--- src/rtl/mbist_fi_pkg.sv ---
// Shared types for the MBIST fault injector and its campaign sequencer.
package mbist_fi_pkg;

  localparam int ROW_BITS = 4;
  localparam int COL_BITS = 4;
  localparam int DATA_W   = 8;
  localparam int BIT_BITS = $clog2(DATA_W);

  typedef enum logic [2:0] {
    NONE = 3'd0,
    SAF  = 3'd1,
    TF   = 3'd2,
    AF   = 3'd3,
    CF   = 3'd4
  } fault_e;

  typedef struct packed {
    logic                valid;
    fault_e              fault_type;
    logic                apply_row;
    logic                apply_col;
    logic                apply_cell;
    logic [ROW_BITS-1:0] target_row;
    logic [COL_BITS-1:0] target_col;
    logic [BIT_BITS-1:0] bit_sel;
    logic                saf_force_value;
    logic [ROW_BITS-1:0] aggr_row;
    logic [COL_BITS-1:0] aggr_col;
  } fault_desc_t;

  typedef enum logic [2:0] {
    IDLE   = 3'd0,
    LOAD   = 3'd1,
    SETTLE = 3'd2,
    RUN    = 3'd3,
    WAIT   = 3'd4,
    RECORD = 3'd5,
    DONE   = 3'd6
  } campaign_state_e;

endpackage

--- src/rtl/fault_desc_table.sv ---
// Fault descriptor register file; only the valid bits are reset.
module fault_desc_table
  import mbist_fi_pkg::*;
#(
  parameter int NUM_FAULTS = 8
) (
  input  logic                          clk,
  input  logic                          rst,
  input  logic                          we,
  input  logic [$clog2(NUM_FAULTS)-1:0] widx,
  input  fault_desc_t                   wdata,
  input  logic [$clog2(NUM_FAULTS)-1:0] ridx,
  output fault_desc_t                   rdata
);

  fault_desc_t mem [NUM_FAULTS];

  always_ff @(posedge clk) begin
    if (rst) begin
      for (int i = 0; i < NUM_FAULTS; i++)
        mem[i].valid <= 1'b0;
    end else if (we) begin
      mem[widx] <= wdata;
    end
  end

  assign rdata = mem[ridx];

endmodule

--- src/rtl/fault_campaign_ctrl.sv ---
// Fault-coverage campaign sequencer: one golden MBIST pass, then one
// pass per valid descriptor, recording detections and escapes.
module fault_campaign_ctrl
  import mbist_fi_pkg::*;
#(
  parameter int ROW_ADDR_BITS  = 4,
  parameter int COL_ADDR_BITS  = 4,
  parameter int DATA_WIDTH     = 8,
  parameter int NUM_FAULTS     = 8,
  parameter int TIMEOUT_CYCLES = 4096
) (
  input  logic                            clk,
  input  logic                            rst,
  input  logic                            cfg_we,
  input  logic [$clog2(NUM_FAULTS)-1:0]   cfg_idx,
  input  fault_desc_t                     cfg_wdata,
  input  logic                            campaign_start,
  output logic                            campaign_busy,
  output logic                            campaign_done,
  output logic                            golden_fail,
  output logic                            timeout_err,
  output logic [NUM_FAULTS-1:0]           detected,
  output logic [NUM_FAULTS-1:0]           tested,
  output logic [$clog2(NUM_FAULTS+1)-1:0] escape_count,
  output logic [2:0]                      fi_fault_type,
  output logic                            fi_apply_row,
  output logic                            fi_apply_col,
  output logic                            fi_apply_cell,
  output logic [ROW_ADDR_BITS-1:0]        fi_target_row,
  output logic [COL_ADDR_BITS-1:0]        fi_target_col,
  output logic [$clog2(DATA_WIDTH)-1:0]   fi_bit_sel,
  output logic                            fi_saf_force_value,
  output logic [ROW_ADDR_BITS-1:0]        fi_cf_aggr_row,
  output logic [COL_ADDR_BITS-1:0]        fi_cf_aggr_col,
  output logic                            mbist_start,
  input  logic                            mbist_done,
  input  logic                            mbist_fail
);

  localparam int IW = $clog2(NUM_FAULTS);
  localparam int CW = $clog2(NUM_FAULTS + 1);
  localparam int WW = $clog2(TIMEOUT_CYCLES);
  localparam int BW = $clog2(DATA_WIDTH);
  localparam logic [IW-1:0] LAST    = IW'(NUM_FAULTS - 1);
  localparam logic [WW-1:0] WD_LAST = WW'(TIMEOUT_CYCLES - 1);

  campaign_state_e state;
  logic            golden;
  logic            fail_q;
  logic [IW-1:0]   idx;
  logic [WW-1:0]   wdog;
  fault_desc_t     fi_q;
  fault_desc_t     entry;
  logic            unused_fi_valid;

  fault_desc_table #(
    .NUM_FAULTS(NUM_FAULTS)
  ) u_table (
    .clk   (clk),
    .rst   (rst),
    .we    (cfg_we && state == IDLE),
    .widx  (cfg_idx),
    .wdata (cfg_wdata),
    .ridx  (idx),
    .rdata (entry)
  );

  always_ff @(posedge clk) begin
    if (rst) begin
      state         <= IDLE;
      golden        <= 1'b0;
      fail_q        <= 1'b0;
      idx           <= '0;
      wdog          <= '0;
      fi_q          <= '0;
      campaign_done <= 1'b0;
      golden_fail   <= 1'b0;
      timeout_err   <= 1'b0;
      detected      <= '0;
      tested        <= '0;
      escape_count  <= '0;
    end else begin
      unique case (state)
        IDLE: if (campaign_start) begin
          campaign_done <= 1'b0;
          golden_fail   <= 1'b0;
          timeout_err   <= 1'b0;
          detected      <= '0;
          tested        <= '0;
          escape_count  <= '0;
          golden        <= 1'b1;
          idx           <= '0;
          state         <= LOAD;
        end
        LOAD: if (golden) begin
          fi_q  <= '0;
          state <= SETTLE;
        end else if (!entry.valid) begin
          if (idx == LAST) begin
            fi_q  <= '0;
            state <= DONE;
          end else begin
            idx <= idx + 1'b1;
          end
        end else begin
          fi_q  <= entry;
          state <= SETTLE;
        end
        SETTLE: state <= RUN;
        RUN: begin
          wdog  <= '0;
          state <= WAIT;
        end
        // A hung MBIST aborts the whole campaign, not just this pass.
        WAIT: if (mbist_done) begin
          fail_q <= mbist_fail;
          state  <= RECORD;
        end else if (wdog == WD_LAST) begin
          timeout_err <= 1'b1;
          fi_q        <= '0;
          state       <= DONE;
        end else begin
          wdog <= wdog + 1'b1;
        end
        RECORD: if (golden) begin
          if (fail_q) begin
            golden_fail <= 1'b1;
            fi_q        <= '0;
            state       <= DONE;
          end else begin
            golden <= 1'b0;
            idx    <= '0;
            state  <= LOAD;
          end
        end else begin
          tested[idx]   <= 1'b1;
          detected[idx] <= fail_q;
          if (!fail_q)
            escape_count <= escape_count + CW'(1);
          if (idx == LAST) begin
            fi_q  <= '0;
            state <= DONE;
          end else begin
            idx   <= idx + 1'b1;
            state <= LOAD;
          end
        end
        DONE: begin
          campaign_done <= 1'b1;
          state         <= IDLE;
        end
        default: state <= IDLE;
      endcase
    end
  end

  assign campaign_busy      = (state != IDLE);
  assign mbist_start        = (state == RUN);
  assign fi_fault_type      = fi_q.fault_type;
  assign fi_apply_row       = fi_q.apply_row;
  assign fi_apply_col       = fi_q.apply_col;
  assign fi_apply_cell      = fi_q.apply_cell;
  assign fi_target_row      = ROW_ADDR_BITS'(fi_q.target_row);
  assign fi_target_col      = COL_ADDR_BITS'(fi_q.target_col);
  assign fi_bit_sel         = BW'(fi_q.bit_sel);
  assign fi_saf_force_value = fi_q.saf_force_value;
  assign fi_cf_aggr_row     = ROW_ADDR_BITS'(fi_q.aggr_row);
  assign fi_cf_aggr_col     = COL_ADDR_BITS'(fi_q.aggr_col);
  assign unused_fi_valid    = fi_q.valid;

endmodule

--- config.mk ---
export PLATFORM = ihp-sg13g2
export DESIGN_NAME = fault_campaign_ctrl
export DESIGN_NICKNAME = d
export VERILOG_FILES = /design/src/rtl/mbist_fi_pkg.sv /design/src/rtl/fault_desc_table.sv /design/src/rtl/fault_campaign_ctrl.sv
export SDC_FILE = /design/constraint.sdc
export NUM_CORES = 1
export LEC_CHECK = 0
export BUFFER_PORTS_ARGS = -buffer_cell sg13g2_buf_2
export CORE_ASPECT_RATIO = 1.5
export CORE_MARGIN = 20
export CORE_UTILIZATION = 55
export DETAILED_ROUTE_END_ITERATION = 10
export PLACE_DENSITY = 0.76
export SETUP_SLACK_MARGIN = 0.2
export SLEW_MARGIN = 20
export SYNTH_ARGS = -nofsm -noshare
export SYNTH_HDL_FRONTEND = slang
export SYNTH_SLANG_ARGS = --single-unit
--- constraint.sdc ---
create_clock -name clk -period 1.9 [get_ports clk]
set_input_delay 0.38 -clock clk [delete_from_list [all_inputs] [get_ports clk]]
set_output_delay 0.38 -clock clk [all_outputs]
set_load 0.01 [all_outputs]
==> tab_implementation.tex, run 1 <==
\begin{tabular}{lr}
\hline
Metric & Value \\
\hline
\multicolumn{2}{l}{\textbf{Global route}} \\
\quad Wire length of the first global-routing pass & between 60 and 70 mm \\
\quad GR Layer Usage Metal2 & between 20\% and 30\% \\
\quad Number of global-route vias before repair & between 8,000 and 9,000 \\
\quad GRT Resource Usage Total & under 10\% \\
\quad GR Util Metal4 & less than 1\% \\
\quad Total global routing overflow & 0 \\
\quad Metal3 Usage GRT & 13.0\% \\
\quad Maximum number of pins on one net before global-route repair & 9 \\
\quad Antenna violations before repair & 0 \\
\quad GRT Max-Usage Layer & Metal2 \\
\multicolumn{2}{l}{\textbf{Clock tree}} \\
\quad Maximum level of the CTS H-tree & 3 \\
\quad Clk sinks & around 290 \\
\quad Clock transition at the register clock pins on the worst setup and hold paths after CTS & 0.02 ns \\
\quad Buffer depth of the longest clock path & 3 \\
\quad CTS root buf & sg13g2\_buf\_8 \\
\quad CTS tree & done \\
\quad Inserted Clock Buffers & 45 \\
\quad Insertion delay of the later-clocked pin in the worst-skew pair & slightly above 0.3 ns \\
\quad Number of buffers inserted by hold repair at cts & 0 \\
\multicolumn{2}{l}{\textbf{Timing}} \\
\quad Worst Tran Pin Value & about 0.45 ns \\
\quad Relative slew slack & 82.1\% \\
\quad Period Utilization, post-route & between 80\% and 90\% \\
\quad Final worst hold slack & 0.250 ns \\
\quad RSZ-0062 raised after global routing & false \\
\quad Count of final setup violators & 0 \\
\quad Accumulated negative setup slack & 0 ns \\
\quad Number of max-fanout violations in the final report & 0 \\
\quad Final critical delay including setup and external delays & roughly 1.6 ns \\
\quad Final worst clock skew & between 0.008 and 0.009 ns \\
\quad Max Slew Vio Count & 0 \\
\quad F\_max & roughly 0.63 GHz \\
\quad Hold Fails Final Rpt & 0 \\
\multicolumn{2}{l}{\textbf{Floorplan}} \\
\quad Die area & 63,100 um\^{}2 \\
\quad Placement row count & 67 \\
\quad Floorplan Core Area & 43,400 um\^{}2 \\
\quad Starting Density & between 50\% and 60\% \\
\quad Die boundary width & $\sim$210 um \\
\quad I/O pin count & slightly below 90 \\
\quad Die Y & 298 um \\
\quad Number of well taps & 0 \\
\multicolumn{2}{l}{\textbf{Finish}} \\
\quad Layout cell share with drive strength beyond 1 & around 12\% \\
\quad Net count of the finished layout & roughly 1,500 \\
\quad Filler cell count & between 1,500 and 2,000 \\
\quad Area growth from synthesis to final layout & 19.5\% \\
\quad Most common cell after layout, fill and taps aside & sg13g2\_tiehi \\
\quad Number of antenna diodes & 0 \\
\quad Most frequent cells in the layout & 288 x sg13g2\_tiehi, 286 x sg13g2\_dfrbpq\_1, 241 x sg13g2\_mux2\_1 \\
\multicolumn{2}{l}{\textbf{Routing}} \\
\quad Number of iterations in the first detailed-routing pass & 4 \\
\quad DR iter-0 viols & 430 \\
\quad Antenna viol nets, final & 0 \\
\quad \# DRC & 0 \\
\quad Vias per cell & just under 6 \\
\quad WL final & 42.3 mm \\
\quad Average detailed-routed wire length per instance & just under 30 um \\
\quad Number of vias after detailed routing & approximately 8,500 \\
\multicolumn{2}{l}{\textbf{Synthesis}} \\
\quad Share of synthesized area occupied by flip-flops and latches & between 50\% and 60\% \\
\quad Instance count of the mapped netlist & between 1,000 and 1,500 \\
\quad Post-synthesis cell type count & 32 \\
\quad Warnings from Yosys & 1 \\
\quad Most used flip-flop cell after synthesis & sg13g2\_dfrbpq\_1 \\
\quad Number of register bits inferred by synthesis & $\sim$290 \\
\quad Mapped Avg Cell Area & 23.5 um\^{}2 \\
\quad Area of the mapped netlist & around 24,000 um\^{}2 \\
\multicolumn{2}{l}{\textbf{Placement}} \\
\quad Total half-perimeter wirelength after legalization and detailed placement & about 32 mm \\
\quad IO buf count & 86 \\
\quad Placer Congestion & roughly 0.50 \\
\multicolumn{2}{l}{\textbf{Critical path}} \\
\quad Category of the most critical setup path & reg2reg \\
\quad Category of the worst setup path capture point & flip-flop \\
\quad CP required & 2.09 ns \\
\quad Maximum fanout along the worst path & 8 \\
\quad Sort of element at the start of the critical path & flip-flop \\
\quad Arrival time at the worst endpoint & 1.78 ns \\
\multicolumn{2}{l}{\textbf{Hold path}} \\
\quad Class of the tightest hold or removal check & in2reg \\
\multicolumn{2}{l}{\textbf{Run status}} \\
\quad Run status & completed \\
\multicolumn{2}{l}{\textbf{Power}} \\
\quad Maximum VDD drop & 12,500 uV \\
\quad PD cells & just under 700 nW/um\^{}2 \\
\quad Leakage & about 1100 nW \\
\multicolumn{2}{l}{\textbf{Run}} \\
\quad Max-Cap Viols & 0 \\
\hline
\end{tabular}
worst paths after layout:
check                           startpoint                       endpoint  slack [ns]  cells after the start
hold / removal                  mbist_fail            fail_q$_SDFFE_PP0P_        0.25                      3
setup reg to reg                 flip-flop  fi_target_row[2]$_SDFFE_PP0P_        0.31                      6
setup / recovery                 flip-flop  fi_target_row[2]$_SDFFE_PP0P_        0.31                      6
hold reg to reg   timeout_err$_SDFFE_PP0P_       timeout_err$_SDFFE_PP0P_        0.29                      2
worst max-delay path, stage by stage, from the launching register on:
cell             delay (ns)
sg13g2_dfrbpq_1        0.24
sg13g2_buf_1           0.29
sg13g2_buf_1           0.39
sg13g2_mux4_1          0.34
sg13g2_mux2_1          0.13
sg13g2_nand2_1         0.04
sg13g2_o21ai_1         0.04
flip-flops by register name (all words and copies together) (netlist names), 4 cells and up, named ones only:
name            flops
u_table.mem       216
wdog               12
detected            8
tested              8
escape_count        4
fi_cf_aggr_col      4
fi_cf_aggr_row      4
fi_target_col       4
fi_target_row       4
metal layers:
metal	wire length, um	share of wire, %	vias up
Metal2	24200	57	3882
Metal3	17300	41	131
Metal5	0	0	-
Metal4	880	2.1	0
Metal1	-	-	4514
layout make-up:
cell class	instances	area, um^2	area share [%]
multi-input combinational	620	9260	31.8
tie	288	2090	7.17
clock buffer	49	2030	6.95
timing repair buffer	181	1530	5.25
sequential	288	14100	48.4
inverter	24	131	0.448
synthesized netlist by cell type, types with 4 or more instances:
| cell type | number | area [um^2] |
|---|---|---|
| sg13g2_and2_1 | 8 | 72.6 |
| sg13g2_a221oi_1 | 5 | 72.6 |
| sg13g2_a21o_1 | 4 | 50.8 |
| sg13g2_nand3_1 | 24 | 218 |
| sg13g2_mux2_1 | 241 | 4370 |
| sg13g2_nand4_1 | 10 | 109 |
| sg13g2_a21oi_1 | 48 | 435 |
| sg13g2_nand3b_1 | 5 | 63.5 |
| sg13g2_nand2b_1 | 7 | 63.5 |
| sg13g2_mux4_1 | 52 | 1980 |
| sg13g2_nand2_1 | 87 | 631 |
| sg13g2_nor3_1 | 19 | 172 |
| sg13g2_buf_2 | 29 | 263 |
| sg13g2_dfrbpq_1 | 288 | 14100 |
| sg13g2_or2_1 | 4 | 36.3 |
| sg13g2_inv_1 | 24 | 131 |
| sg13g2_nor2_1 | 32 | 232 |
| sg13g2_buf_1 | 71 | 515 |
| sg13g2_nor2b_1 | 9 | 81.6 |
| sg13g2_o21ai_1 | 50 | 454 |
stage by stage:
step           cell area (um^2)  power [mW]  std cells  utilization [%]  setup WS, ns
6_report                  29100        20.2       1450             67.2         0.314
5_1_grt                   29100        20.8       1450             67.2         0.203
3_3_place_gp              27100        14.9       1399             62.4         0.229
3_5_place_dp              27100        15.1       1399             62.4         0.214
2_1_floorplan             26500        14.3       1323                -         0.312
4_1_cts                   29100        20.2       1448             67.1         0.230
power by group:
part	internal [mW]	switching, mW	total (mW)
clock	3.39	1.75	5.14
combinational	2.01	1.13	3.14
sequential	11.1	0.767	11.9
total	16.5	3.64	20.2
kinds of logic (layout without fill, tap and decap cells):
| family | after synthesis | count (layout) | share of synthesized area (%) |
|---|---|---|---|
| AO/OA/AOI/OAI | 109 | 109 | 4.24 |
| XOR/XNOR | 2 | 2 | 0.119 |
| buffers and inverters | 127 | 254 | 4.19 |
| flip-flops | 288 | 288 | 57.8 |
| multiplexers | 293 | 293 | 26.0 |
| other | 1 | 288 | 0.0298 |
| AND/OR/NAND/NOR | 216 | 216 | 7.53 |
what timing repair did:
item                       4_1_cts  5_1_grt
setup endpoints to repair        0       20
setup buffers                    0        2
gates resized for setup          0        4
(Power assumes the default switching activity.)
==> run 2, diff against run 1 <==
Settings changed: CORE_UTILIZATION 55 to 54, PLACE_DENSITY 0.76 to 0.78.
Clock period 1.9 ns to 1.35 ns, I/O delays scaled along.
==> tab_implementation.tex, run 2 (same netlist as run 1, synthesis figures left out) <==
\begin{tabular}{lr}
\hline
Metric & Value \\
\hline
\multicolumn{2}{l}{\textbf{Routing}} \\
\quad Metal4 WL post-DR & 1.15 mm (was 880 um) \\
\quad DR iter-0 viols & 529 (was 430) \\
\quad Wire length on Metal2 & 25.1 mm (was 24.2 mm) \\
\quad Vias per cell & 5.88 (about the same) \\
\quad Number of iterations in the first detailed-routing pass & 4 (unchanged) \\
\quad Average detailed-routed wire length per instance & 28.7 um (was 29.2 um) \\
\quad \# DRC & 0 (unchanged) \\
\quad Number of vias after detailed routing & 8,851 (was 8,527) \\
\quad Routed length on Metal3 & 17.0 mm (was 17.3 mm) \\
\quad WL final & 43.2 mm (was 42.3 mm) \\
\quad Antenna viol nets, final & 0 (unchanged) \\
\multicolumn{2}{l}{\textbf{Critical path}} \\
\quad Category of the worst setup path capture point & flip-flop (unchanged) \\
\quad Maximum fanout along the worst path & 8 (unchanged) \\
\quad CP required & 1.53 ns (was 2.09 ns) \\
\quad Worst reg2reg startpoint & wdog[0]\$\_SDFFE\_PP0P\_ \\
\quad Category of the most critical setup path & reg2reg (unchanged) \\
\quad Crit Reg-Reg Endpoint & wdog[8]\$\_SDFFE\_PP0P\_ (was fi\_target\_row[2]\$\_SDFFE\_PP0P\_) \\
\quad Sort of element at the start of the critical path & flip-flop (unchanged) \\
\quad Arrival time at the worst endpoint & 1.65 ns (was 1.78 ns) \\
\quad Capture point of the critical path & wdog[8]\$\_SDFFE\_PP0P\_ (was fi\_target\_row[2]\$\_SDFFE\_PP0P\_) \\
\quad Worst Reg2Reg Path Length in Cells & 13 (was 6) \\
\quad First element of the critical path & wdog[0]\$\_SDFFE\_PP0P\_ \\
\quad Reg-to-reg setup timing slack & -0.11 ns (was 0.31 ns) \\
\multicolumn{2}{l}{\textbf{Floorplan}} \\
\quad Die boundary width & 214 um (was 212 um) \\
\quad Die area & 64,100 um\^{}2 (was 63,100 um\^{}2) \\
\quad Starting Density & 54.8\% (was 56.2\%) \\
\quad I/O pin count & 87 (unchanged) \\
\quad Number of well taps & 0 (unchanged) \\
\quad Die Y & 300 um (was 298 um) \\
\quad Floorplan Core Area & 44,500 um\^{}2 (was 43,400 um\^{}2) \\
\quad Placement row count & 68 (was 67) \\
\multicolumn{2}{l}{\textbf{Finish}} \\
\quad Net count of the finished layout & 1,540 (was 1,484) \\
\quad Footprint of the flip-flops and latches & 14,100 um\^{}2 (about the same) \\
\quad Combined area of the multi-input logic cells & 9370 um\^{}2 (was 9260 um\^{}2) \\
\quad Largest registers in the final layout & u\_table.mem (216), wdog (12) (unchanged) \\
\quad Most flop-heavy register & u\_table.mem (unchanged) \\
\quad Number of antenna diodes & 0 (unchanged) \\
\quad Max FFs per register & 216 (unchanged) \\
\quad Post-route design area & 30,400 um\^{}2 (was 29,100 um\^{}2) \\
\quad Filler cell count & 1,910 (was 1,970) \\
\quad Area growth from synthesis to final layout & 24.6\% (was 19.5\%) \\
\quad Most frequent cells in the layout & 288 x sg13g2\_tiehi, 282 x sg13g2\_dfrbpq\_1, 241 x sg13g2\_mux2\_1 (was 288 x sg13g2\_tiehi, 286 x sg13g2\_dfrbpq\_1, 241 x sg13g2\_mux2\_1) \\
\quad Layout cell share with drive strength beyond 1 & 16.1\% (was 11.6\%) \\
\quad Most common cell after layout, fill and taps aside & sg13g2\_tiehi (unchanged) \\
\multicolumn{2}{l}{\textbf{Timing}} \\
\quad Period Utilization, post-route & 108\% (was 83.5\%) \\
\quad Max Slew Vio Count & 0 (unchanged) \\
\quad Worst Tran Pin Value & 0.287 ns (was 0.450 ns) \\
\quad Final critical delay including setup and external delays & 1.46 ns (was 1.59 ns) \\
\quad Hold Fails Final Rpt & 0 (unchanged) \\
\quad Number of max-fanout violations in the final report & 0 (unchanged) \\
\quad F\_max & 0.683 GHz (was 0.630 GHz) \\
\quad Worst setup margin & -0.114 ns (was 0.314 ns) \\
\quad Count of final setup violators & 30 (was 0) \\
\quad Accumulated negative setup slack & -1.45 ns (was 0 ns) \\
\quad RSZ-0062 raised after global routing & true (was false) \\
\quad Relative slew slack & 88.6\% (was 82.1\%) \\
\quad Final worst clock skew & 0.00684 ns (was 0.00843 ns) \\
\multicolumn{2}{l}{\textbf{Power}} \\
\quad Internal cell power & 23.5 mW (was 16.5 mW) \\
\quad Proportion of power drawn by combinational gates & 16.4\% (was 15.5\%) \\
\quad PD cells & 943 nW/um\^{}2 (was 692 nW/um\^{}2) \\
\quad Maximum VDD drop & 9850 uV (was 12,500 uV) \\
\quad PnR Total Power & 28.7 mW (was 20.2 mW) \\
\quad Net switching fraction of the power & 18.1\% (about the same) \\
\quad Part of the power in the clock network & 25.1\% (was 25.5\%) \\
\quad Portion of total power attributed to sequential cells & 58.5\% (was 59.0\%) \\
\quad Net switching power & 5.19 mW (was 3.64 mW) \\
\quad Leakage & 1120 nW (was 1080 nW) \\
\multicolumn{2}{l}{\textbf{Placement}} \\
\quad IO buf count & 86 (unchanged) \\
\quad Total half-perimeter wirelength after legalization and detailed placement & 32.4 mm (was 31.8 mm) \\
\quad Total placed instance area & 28,000 um\^{}2 (was 27,100 um\^{}2) \\
\quad Placer Congestion & 0.490 (was 0.499) \\
\multicolumn{2}{l}{\textbf{Global route}} \\
\quad GRT Resource Usage Total & 9.00\% (was 8.84\%) \\
\quad Number of global-route vias before repair & 9,267 (was 8,970) \\
\quad Maximum number of pins on one net before global-route repair & 9 (unchanged) \\
\quad Total global routing overflow & 0 (unchanged) \\
\quad Wire length of the first global-routing pass & 66.7 mm (was 64.7 mm) \\
\quad Antenna violations before repair & 0 (unchanged) \\
\multicolumn{2}{l}{\textbf{Clock tree}} \\
\quad CTS tree & done (unchanged) \\
\quad Inserted Clock Buffers & 45 (unchanged) \\
\quad Maximum level of the CTS H-tree & 3 (unchanged) \\
\quad Clock transition at the register clock pins on the worst setup and hold paths after CTS & 0.03 ns (was 0.02 ns) \\
\quad Clk sinks & 288 (unchanged) \\
\quad CTS root buf & sg13g2\_buf\_8 (unchanged) \\
\quad Buffer depth of the longest clock path & 3 (unchanged) \\
\quad Insertion delay of the later-clocked pin in the worst-skew pair & 0.31 ns (about the same) \\
\multicolumn{2}{l}{\textbf{Run status}} \\
\quad Run status & complete, but fails checks (was completed) \\
\quad Violations in the final reports & negative setup slack \\
\multicolumn{2}{l}{\textbf{Hold path}} \\
\quad Class of the tightest hold or removal check & in2reg (unchanged) \\
\multicolumn{2}{l}{\textbf{Run}} \\
\quad Max-Cap Viols & 0 (unchanged) \\
\hline
\end{tabular}
run 2: cell count changes in the layout (fill, tap and decap cells not counted), sizes merged:
| cell | before | now |
|---|---|---|
| buf | 230 | 286 |
run 2: final cells by class:
class / instances / area share (%)
clock buffer: 49 / 6.67
timing repair buffer: 237 / 8.75
sequential: 288 / 46.4
tie: 288 / 6.88
inverter: 24 / 0.448
multi-input combinational: 620 / 30.8
run 2: power groups by stage:
stage	sequential, mW	clock [mW]	combinational (mW)
finish	16.8	7.21	4.71
floorplan	16.4	0	3.87
global placement	16.8	0	4.42
CTS	16.8	7.26	4.64
detailed placement	16.9	0	4.52
global route	17.0	7.56	5.07
run 2: metal layers:
| layer | up-vias | part of all wire (%) | global-route usage [%] |
|---|---|---|---|
| Metal5 | - | 0 | 0 |
| Metal3 | 197 | 39 | 12.7 |
| Metal2 | 4018 | 58 | 24.5 |
| Metal1 | 4636 | - | - |
| Metal4 | 0 | 2.7 | 0.131 |
run 2: how the worst min path moves through the flow:
| stage | to | slack [ns] | cells after the start | start |
|---|---|---|---|---|
| 2_1_floorplan | wdog[0]$_SDFFE_PP0P_ | 0.26 | 1 | wdog[0]$_SDFFE_PP0P_ |
| 3_3_place_gp | timeout_err$_SDFFE_PP0P_ | 0.28 | 2 | timeout_err$_SDFFE_PP0P_ |
| 3_5_place_dp | timeout_err$_SDFFE_PP0P_ | 0.28 | 2 | timeout_err$_SDFFE_PP0P_ |
| 4_1_cts | fail_q$_SDFFE_PP0P_ | 0.10 | 3 | mbist_fail |
| 5_1_grt | fail_q$_SDFFE_PP0P_ | 0.11 | 3 | mbist_fail |
| 6_report | fail_q$_SDFFE_PP0P_ | 0.14 | 3 | mbist_fail |
run 2: timing repair:
action | 4_1_cts | 5_1_grt
pin swaps | 16 | 18
hold endpoints to repair | 0 | 0
resized for setup | 28 | 12
endpoints found under the setup margin | 283 | 287
gates cloned | 0 | 0
hold buffers | 0 | 0
setup buffers | 22 | 2
run 2: metrics by stage:
stage               hold WS [ns]  util [%]  setup slack [ns]  std cells
CTS                        0.100      68.1           -0.0436       1504
detailed placement         0.278      62.9           -0.0744       1433
finish                     0.136      68.3            -0.114       1506
global placement           0.277      62.9           -0.0133       1433
floorplan                  0.262         -          -0.00969       1323
global route               0.114      68.3            -0.213       1506
run 2: worst max-delay path, stage by stage (launching register included):
cell	delay (ns)
sg13g2_dfrbpq_2	0.18
sg13g2_nand4_1	0.17
sg13g2_nor4_2	0.14
sg13g2_buf_1	0.11
sg13g2_buf_2	0.07
sg13g2_buf_2	0.07
sg13g2_buf_2	0.07
sg13g2_buf_1	0.06
sg13g2_buf_1	0.07
sg13g2_buf_2	0.08
sg13g2_buf_8	0.08
sg13g2_a21oi_2	0.06
sg13g2_o21ai_1	0.09
sg13g2_a21oi_1	0.07
